--- src/rtl/controlador_hierarquia.sv ---
// Request sequencer for the L1/L2/main-memory hierarchy datapath: round-robin between
// fetch (port 0) and load/store (port 1). Define HIER_STATS_EN to add hit/miss/writeback counters.
module controlador_hierarquia #(
  parameter int ADDR_W  = 6,
  parameter int DATA_W  = 16,
  parameter int MEM_LAT = 3
) (
  input  logic              clock,
  input  logic              reset,
  input  logic [1:0]        req_valid,
  input  logic [1:0]        req_write,
  input  logic [ADDR_W-1:0] req_addr0,
  input  logic [ADDR_W-1:0] req_addr1,
  input  logic [DATA_W-1:0] req_wdata0,
  input  logic [DATA_W-1:0] req_wdata1,
  output logic [1:0]        req_ready,
  output logic              resp_valid,
  output logic              resp_id,
  output logic [DATA_W-1:0] resp_rdata,
  output logic [ADDR_W-1:0] dp_address,
  output logic [DATA_W-1:0] dp_wdata,
  output logic              dp_write,
  output logic              dp_l1_lookup,
  output logic              dp_l2_lookup,
  output logic              dp_writeback,
  output logic              dp_mem_read,
  output logic              dp_fill,
`ifdef HIER_STATS_EN
  output logic [15:0]       stat_l1_hit,
  output logic [15:0]       stat_l2_hit,
  output logic [15:0]       stat_miss,
  output logic [15:0]       stat_wb,
`endif
  input  logic              hit_L1,
  input  logic              hit_L2,
  input  logic              l2_victim_dirty,
  input  logic [DATA_W-1:0] dp_rdata
);

  localparam int CNT_W = (MEM_LAT > 1) ? $clog2(MEM_LAT) : 1;

  typedef enum logic [2:0] {
    IDLE, L1_LOOK, L2_LOOK, WB, MEM, FILL, DONE
  } state_t;

  state_t              state_q, state_d;
  logic [CNT_W-1:0]    cnt_q, cnt_d;
  logic                rr_last_q;
  logic                grant_idx;
  logic                grant_en;
  logic [ADDR_W-1:0]   addr_q;
  logic [DATA_W-1:0]   wdata_q;
  logic                write_q;
  logic                id_q;
  logic [DATA_W-1:0]   rdata_q;

  // On a tie the port that did not win last time gets the grant.
  assign grant_idx = (req_valid == 2'b11) ? ~rr_last_q : req_valid[1];
  // Gated by reset so no accept pulse leaks out while reset is held with requests pending.
  assign grant_en  = (state_q == IDLE) && (|req_valid) && reset;

  always_ff @(posedge clock or negedge reset) begin
    if (!reset) begin
      state_q <= IDLE;
      cnt_q   <= '0;
    end else begin
      state_q <= state_d;
      cnt_q   <= cnt_d;
    end
  end

  always_comb begin
    state_d = state_q;
    case (state_q)
      IDLE:    if (|req_valid) state_d = L1_LOOK;
      L1_LOOK: state_d = hit_L1 ? DONE : L2_LOOK;
      L2_LOOK: begin
        if (hit_L2)               state_d = FILL;
        else if (l2_victim_dirty) state_d = WB;
        else                      state_d = MEM;
      end
      WB:      if (cnt_q == '0) state_d = MEM;
      MEM:     if (cnt_q == '0) state_d = FILL;
      FILL:    state_d = DONE;
      DONE:    state_d = IDLE;
      default: state_d = IDLE;
    endcase
  end

  // Reload on every state change so WB->MEM starts a fresh MEM_LAT window.
  always_comb begin
    cnt_d = '0;
    if (state_d != state_q)
      cnt_d = CNT_W'(MEM_LAT - 1);
    else if (cnt_q != '0)
      cnt_d = cnt_q - 1'b1;
  end

  always_comb begin
    req_ready    = 2'b00;
    dp_l1_lookup = 1'b0;
    dp_l2_lookup = 1'b0;
    dp_writeback = 1'b0;
    dp_mem_read  = 1'b0;
    dp_fill      = 1'b0;
    resp_valid   = 1'b0;
    if (grant_en) req_ready = grant_idx ? 2'b10 : 2'b01;
    case (state_q)
      L1_LOOK: dp_l1_lookup = 1'b1;
      L2_LOOK: dp_l2_lookup = 1'b1;
      WB:      dp_writeback = 1'b1;
      MEM:     dp_mem_read  = 1'b1;
      FILL:    dp_fill      = 1'b1;
      DONE:    resp_valid   = 1'b1;
      default: ;
    endcase
  end

  always_ff @(posedge clock or negedge reset) begin
    if (!reset) begin
      rr_last_q <= 1'b1;
      addr_q    <= '0;
      wdata_q   <= '0;
      write_q   <= 1'b0;
      id_q      <= 1'b0;
      rdata_q   <= '0;
    end else begin
      if (grant_en) begin
        rr_last_q <= grant_idx;
        id_q      <= grant_idx;
        addr_q    <= grant_idx ? req_addr1 : req_addr0;
        wdata_q   <= grant_idx ? req_wdata1 : req_wdata0;
        write_q   <= req_write[grant_idx];
      end
      if ((state_q == L1_LOOK && hit_L1) || state_q == FILL)
        rdata_q <= dp_rdata;
    end
  end

  assign dp_address = addr_q;
  assign dp_wdata   = wdata_q;
  assign dp_write   = write_q;
  assign resp_id    = id_q;
  assign resp_rdata = rdata_q;

`ifdef HIER_STATS_EN
  logic [15:0] l1_hit_q, l2_hit_q, miss_q, wb_q;

  always_ff @(posedge clock or negedge reset) begin
    if (!reset) begin
      l1_hit_q <= '0;
      l2_hit_q <= '0;
      miss_q   <= '0;
      wb_q     <= '0;
    end else begin
      if (state_q == L1_LOOK && hit_L1 && l1_hit_q != 16'hFFFF)
        l1_hit_q <= l1_hit_q + 16'd1;
      if (state_q == L2_LOOK && hit_L2 && l2_hit_q != 16'hFFFF)
        l2_hit_q <= l2_hit_q + 16'd1;
      if (state_q == L2_LOOK && !hit_L2 && miss_q != 16'hFFFF)
        miss_q <= miss_q + 16'd1;
      if (state_q == WB && cnt_q == '0 && wb_q != 16'hFFFF)
        wb_q <= wb_q + 16'd1;
    end
  end

  assign stat_l1_hit = l1_hit_q;
  assign stat_l2_hit = l2_hit_q;
  assign stat_miss   = miss_q;
  assign stat_wb     = wb_q;
`endif

endmodule

--- config.mk ---
export PLATFORM = asap7
export DESIGN_NAME = controlador_hierarquia
export DESIGN_NICKNAME = d
export VERILOG_FILES = /design/src/rtl/controlador_hierarquia.sv
export SDC_FILE = /design/constraint.sdc
export NUM_CORES = 1
export LEC_CHECK = 0
export ABC_CLOCK_PERIOD_IN_PS = 240
export BUFFER_PORTS_ARGS = -buffer_cell BUFx4_ASAP7_75t_R
export CAP_MARGIN = 20
export CORE_ASPECT_RATIO = 0.8
export CORE_MARGIN = 2
export CORE_UTILIZATION = 51
export CORNER = BC
export CTS_BUF_LIST = BUFx4_ASAP7_75t_R BUFx8_ASAP7_75t_R
export CTS_CLUSTER_SIZE = 28
export DETAILED_ROUTE_END_ITERATION = 6
export PLACE_DENSITY = 0.8
export SETUP_SLACK_MARGIN = 40.0
export SYNTH_ARGS = -nofsm -noshare
export SYNTH_HDL_FRONTEND = slang
export SYNTH_SLANG_ARGS = --single-unit
--- constraint.sdc ---
# times in ps, capacitances in fF
create_clock -name clock -period 240 [get_ports clock]
set_input_delay 48 -clock clock [delete_from_list [all_inputs] [get_ports clock]]
set_output_delay 48 -clock clock [all_outputs]
set_load 5 [all_outputs]
---- After elaboration in Yosys (flattened, before gate mapping) ----
Cells that the tools add are included.
cells by class
  $add $sub $neg .......................... 1
  bitwise operators ....................... 1
  muxes and demuxes ....................... 22
  equal/unequal tests ..................... 8
  magnitude comparators ................... 1
  reductions and logical operators ........ 8
operators with widths
  kind                                                                   number
  3-bit 2-to-1 mux                                                       6
  3-bit case mux with 6 select lines                                     1
  16-bit 2-to-1 mux                                                      1
  3-bit equality test, second input constant                             3
  1-bit 2-to-1 mux                                                       9
  2-bit 2-to-1 mux                                                       4
  3-bit by 2-bit equality test with 1-bit output, second input constant  2
  6-bit 2-to-1 mux                                                       1
  3-bit by 1-bit equality test with 1-bit output, second input constant  1
  1-bit logical AND                                                      3
  3-bit zero test                                                        1
  3-bit inequality test                                                  1
  2-bit equality test, second input constant                             1
  2-bit zero test                                                        1
  1-bit by 2-bit < comparator with 1-bit output, second input constant   1
  2-bit nonzero test                                                     1
  2-bit OR reduction                                                     1
  2-bit by 1-bit subtractor with 2-bit output, second input constant     1
  1-bit logical OR                                                       1
  1-bit inverter                                                         1
word-level totals
  bits in registers ....................... 46
  word-level logic and storage cells ...... 49
  output and inout port bits .............. 48
  input port bits ......................... 69

---- Depth between registers and ports, before layout ----
Gate-level depths: netlist of the first run.
  depth in word-level cells ............... 5
  depth in mapped cells ................... 7
  depth with buffers taken out ............ 4

---- Worst setup path before layout of the first run ----
No wires, ideal clock.
  path type ............................... reg-to-output
  from .................................... reg state_q[2]
  to ...................................... out req_ready[1]
  data arrival time ....................... 161.1 ps
  stages on the path, launching flop included .. 7
  required time ........................... 192.0 ps
  path buffers ............................ 2
  slack ................................... 30.9 ps
  cells stage by stage .................... DFFASRHQNx1 -> BUFx6f -> OA211x2 -> NAND3x2 -> BUFx12f -> OR2x2 -> INVx1
on the way
  cells in the longest elaborated chain, start to end .. 4
RTL lines
  what                             line  RTL
  start, declared                  46    state_t state_q, state_d;
  start signal, assigned           67    state_q <= state_d;
  3-bit zero test                  60    assign grant_en = (state_q == IDLE) && (|req_valid) && reset;
  1-bit logical AND (2 in series)  60
  2-bit 2-to-1 mux                 107   if (grant_en) req_ready = grant_idx ? 2'b10 : 2'b01;
  end, declared                    16    output logic [1:0] req_ready,
Every way passes these cells.

---- Worst setup path after layout of the first run ----
  from .................................... reg state_q[1]
  to ...................................... out req_ready[1]
Same word-level chain as after synthesis.

==> results of run 1 <==
## area by class of cell
type                       instances  area, um^2  share of cell area
sequential                        46        17.4               0.315
multi-input combinational        159        16.3               0.295
timing repair buffer             145        15.0               0.271
inverter                          47        2.20              0.0398
tie                               46        2.01              0.0364
tap                               54        1.57              0.0285
clock buffer                       6       0.612              0.0111
clock inverter                     2       0.160             0.00290
## how the worst max path moves through the flow
stage | startpoint | to | slack [ps] | cells after the start
after global placement | req_valid[1] | dp_wdata[7] | 33 | 5
after global routing | state_q[2] | req_ready[1] | 10 | 5
after floorplan | state_q[1] | req_ready[1] | 43 | 6
after CTS | state_q[2] | req_ready[1] | 14 | 5
final | state_q[1] | req_ready[1] | 13 | 5
after detailed placement | req_valid[1] | dp_write | 31 | 5
## repair_timing
item                                    in CTS  in global routing
resized for setup                           28                  4
pin swaps                                    5                  3
endpoints found under the setup margin       8                 36
hold buffers                                 1                  0
endpoints found under the hold margin        1                  0
setup buffers                                9                  8
cloned                                       0                  1
## logic make-up after synthesis
family	count (synthesis)	share of synthesized area
other	1	0.00117
buffers and inverters	67	0.117
AND/OR/NAND/NOR	63	0.156
AO/OA/AOI/OAI	95	0.261
flip-flops	46	0.465
## where the power goes
group / total (mW) / internal (mW) / switching, mW
combinational: 1.27 / 0.642 / 0.627
clock: 0.166 / 0.0651 / 0.101
sequential: 0.607 / 0.497 / 0.110
total: 2.04 / 1.20 / 0.838
## worst max-delay path: stages, from the launching register on
cell,delay [ps]
DFFASRHQNx1,45
OA211x2,36
NAND3x2,17
OR2x6,19
INVx3,5
BUFx6f,13
## state kept, by name (all words and copies together), names as in the netlist
signal	count
state_q	3
dp_wdata	16
cnt_q	2
rr_last_q	1
dp_address	6
dp_write	1
resp_id	1
resp_rdata	16
## layout by cell type (no fill, tap or decap)
cell / instances
BUFx4: 115
DFFASRHQNx1: 46
TIEHIx1: 46
INVx1: 43
AO21x1: 39
NAND2x1: 26
OA211x2: 26
OA21x2: 23
BUFx3: 22
NOR2x1: 17
BUFx6f: 13
AND3x4: 4
INVx3: 3
INVx4: 3
AND3x1: 3
AND2x2: 3
OAI21x1: 3
AND4x1: 2
AO221x1: 2
OR2x2: 2
OR3x1: 2
AND5x1: 1
AO32x1: 1
AO31x2: 1
AOI21x1: 1
NOR3x1: 1
NAND3x2: 1
OR2x6: 1
BUFx2: 1
## routing by layer
layer,vias to the layer above,share of wire,GRT usage
M7,-,0,0
M6,0,0,0
M5,0,0.089,0.0443
M4,79,0.14,0.0344
M3,272,0.44,0.142
M2,1677,0.32,0.169
M1,1204,-,-
==> metrics, run 1 <==
status finished, final reports clean; leak pwr 30.7 nW; global route overflow 0; maxcap violations 0; clk sinks 46; crit-path max FO 3; M2 wire length 348 um; largest net degree at the start of global routing 47; endpoints failing setup 0; final cell utilization of the core 0.798; CP Data Required Time 192 ps; wire length on M4 154 um; Finished Layout Cells 505; r2r setup slk 41 ps; syn avg cell area 0.138 um^2; Fmax 4400 MHz; DRT Pass-1 Iters 4; Synth area leaders DFFASRHQNx1 47%, AO21x1 9.1%, OA211x2 7.8%; ratio of cells with drive above 1 in the final layout 0.483; Rel. slew slack 0.559; Yosys cell types 27; Placed Cells 478; worst min path class in2async; sequential area share after synthesis 0.465; CORE AREA 69.3 um^2; leading area contributor after synthesis DFFASRHQNx1; Reg clk slew, reported paths 21 ps; die area 159 um^2; Tot Pwr 2.04 mW; FF+latch count, synth 46; Worst-Skew Late Latency 44 ps; Period minus WS final 227 ps; worst slew pin tran 141 ps; synth cell count leaders 46 x DFFASRHQNx1, 46 x INVx1, 39 x AO21x1, 26 x NAND2x1, 25 x OA211x2; # IOs 117; Filler cells 353; GRT Util Overall 0.0789; clock buffer count from CTS 5; worst r2r src state_q[1]; Final WS setup 12.8 ps; CP startpoint kind flip-flop; clock buffer depth 2; WS Path Type reg2out; Yosys warnings 1; WP data arrival 179 ps; Starting Density 0.541; worst reg-to-reg path cell count 4; DRC Markers 0; post-synthesis cell count 272; FP Rows 27; Max Slew Vio Count 0; Setup WS pre-CTS 31.4 ps; routed wl M3 472 um; RePlAce Congestion 0.545; DR iter-0 viols 106; design area 55.3 um^2; final clock period utilization by the worst path 0.947; H-tree levels 2; number of global-route vias before repair 2,965; FF-to-FF End dp_address[5]; DR vias 3,232; setup TNS 0 ps; antenna viol nets, final 0; Die Width 13.6 um; Min Hold Slack 9.96 ps; worst vdd ir 0.00986 V; first-pass GRT wire length 1610 um; average wire per standard cell 2.12 um; root buf cell BUFx4; DP Wirelength 775 um; power per cell area 36,900 mW/mm^2; PortBufs 116; share of the synthesized area in the top cell type 0.465; Worst Skew 3.05 ps; Hold Violations, Final 0; Layout area overhead 47.5%; Worst setup EP type output port; FFs w/ async S/R, synth 1.00; Cell Area, Synth 37.5 um^2; Placement Cell Area 51.7 um^2; die height 11.7 um; Nets 519; Synth Flop Type DFFASRHQNx1; vias per cell 6.40; unrepaired setup endpoints after global routing true; diodes inserted 0; CTS tree built; final wirelength 1070 um
Note: power is estimated with default switching activity, not from simulation.
==> inputs of run 2 (changes only) <==
Settings changed: CELL_PAD_IN_SITES_DETAIL_PLACEMENT set to 1, CELL_PAD_IN_SITES_GLOBAL_PLACEMENT set to 1, CORE_UTILIZATION 51 to 39, TNS_END_PERCENT set to 100.
==> metrics, run 2 (synthesis gave the netlist of run 1 again) <==
root buf cell BUFx4; clock buffer count from CTS 5 (unchanged); FP Rows 31 (+15%); Min Hold Slack 12.1 ps (+2.17 ps); M2 wire length 435 um (+25%); wire length on M4 140 um (-9.1%); DRT Pass-1 Iters 3 (-1); Die Width 15.0 um (+10%); leak pwr 30.7 nW (about the same); # IOs 117 (unchanged); ratio of cells with drive above 1 in the final layout 0.478 (-0.00579); Worst setup EP type output port; clock buffer depth 2 (unchanged); Rel. slew slack 0.638 (+0.0793); Period minus WS final 226 ps (-1.44 ps); die height 12.8 um (+9.4%); Setup WS pre-CTS 31.5 ps (+0.0454 ps); Finished Layout Cells 508 (+0.59%); worst min path class in2async; H-tree levels 2 (unchanged); PortBufs 116 (unchanged); worst vdd ir 0.0105 V (+6.2%); antenna viol nets, final 0 (unchanged); crit-path max FO 3 (unchanged); routed wl M3 451 um (-4.4%); Worst Skew 2.63 ps (-0.419 ps); worst slew pin tran 116 ps (-25.4 ps); number of global-route vias before repair 3,015 (+1.7%); RePlAce Congestion 0.531 (-2.5%); final wirelength 1100 um (+2.4%); CTS tree built; global route overflow 0 (unchanged); maxcap violations 0 (unchanged); Starting Density 0.411 (-0.131); Nets 514 (-0.96%); final clock period utilization by the worst path 0.941 (-0.00600); average wire per standard cell 2.16 um (+1.8%); Reg clk slew, reported paths 22 ps (about the same); die area 191 um^2 (+21%); diodes inserted 0 (unchanged); DR iter-0 viols 83 (-22%); WP data arrival 178 ps (about the same); CORE AREA 91.3 um^2 (+32%); setup TNS 0 ps (unchanged); unrepaired setup endpoints after global routing true; Placement Cell Area 52.0 um^2 (+0.45%); endpoints failing setup 0 (unchanged); CP startpoint kind flip-flop; DRC Markers 0 (unchanged); GRT Util Overall 0.0678 (-0.0110); Final WS setup 14.2 ps (+1.44 ps); power per cell area 36,500 mW/mm^2 (-1.1%); Max Used Layer M5; status finished, final reports clean; DP Wirelength 819 um (+5.7%); Placed Cells 486 (+1.7%); Layout area overhead 47.3%; clk sinks 46 (unchanged); DR vias 3,204 (-0.87%); vias per cell 6.31 (-1.5%); Max Slew Vio Count 0 (unchanged); CP Data Required Time 192 ps (about the same); commonest non-fill, non-tap cells in the layout 113 x BUFx4, 46 x DFFASRHQNx1, 46 x TIEHIx1, 43 x INVx1, 39 x AO21x1; WS Path Type reg2out; most common cell after layout, fill and taps aside BUFx4; Worst-Skew Late Latency 44 ps (about the same); design area 55.2 um^2 (-0.16%); Fmax 4430 MHz (+0.64%); largest net degree at the start of global routing 47 (unchanged); first-pass GRT wire length 1670 um (+4.2%); Hold Violations, Final 0 (unchanged)
-- run 2: cell count changes in the layout (fill, tap and decap cells not counted) --
cell | before | now
BUFx4 | 115 | 113
OA211x2 | 26 | 25
BUFx6f | 13 | 14
AND2x4 | 0 | 1
INVx4 | 3 | 2
BUFx3 | 22 | 18
INVx3 | 3 | 2
INVx5 | 0 | 3
AND2x2 | 3 | 2
-- run 2: worst max-delay path: stages (launching register included) --
cell and delay, ps:
DFFASRHQNx1 45, OA211x2 37, NAND3x2 15, OR2x6 18
INVx3 5, BUFx6f 13
-- run 2: repair_timing --
action                                  CTS  global route
setup buffers                             8             5
endpoints found under the hold margin     1             0
gates resized for setup                  29             8
pin swaps                                 4             4
hold buffers                              1             0
endpoints found under the setup margin    8             8
-- run 2: per-stage QoR --
step	utilization	power (mW)
5_1_grt	0.605	2.09
3_5_place_dp	0.569	1.76
2_1_floorplan	-	1.44
3_3_place_gp	0.569	1.75
6_report	0.605	2.02
4_1_cts	0.598	1.99
-- run 2: cell type report --
cell class | count | area [um^2]
fill | 705 | 36.1
sequential | 46 | 17.4
multi-input combinational | 158 | 16.2
timing repair buffer | 141 | 14.7
inverter | 47 | 2.22
tie | 46 | 2.01
tap | 62 | 1.81
clock buffer | 5 | 0.510
clock inverter | 3 | 0.292
-- run 2: worst paths after layout --
path | from | to | slack (ps) | depth (start not counted)
min reg2reg | resp_id | resp_id | 42 | 1
max in group asynchronous | reset | rr_last_q | 130 | 3
max reg2reg | state_q[1] | dp_wdata[8] | 42 | 5
max | state_q[1] | req_ready[1] | 14 | 5
min in group clock | dp_rdata[4] | resp_rdata[4] | 19 | 2
min | reset | state_q[2] | 12 | 2
-- run 2: report_power, final --
group | switching (mW) | internal [mW] | leakage, nW
clock | 0.110 | 0.0602 | 0.609
combinational | 0.618 | 0.624 | 24.6
sequential | 0.108 | 0.497 | 5.49
total | 0.836 | 1.18 | 30.7
-- run 2: metal layers --
layer  vias to the layer above  track usage
M4                          72       0.0397
M6                           0            0
M7                           -            0
M5                           0       0.0263
M1                        1191            -
M2                        1715        0.155
M3                         226        0.115
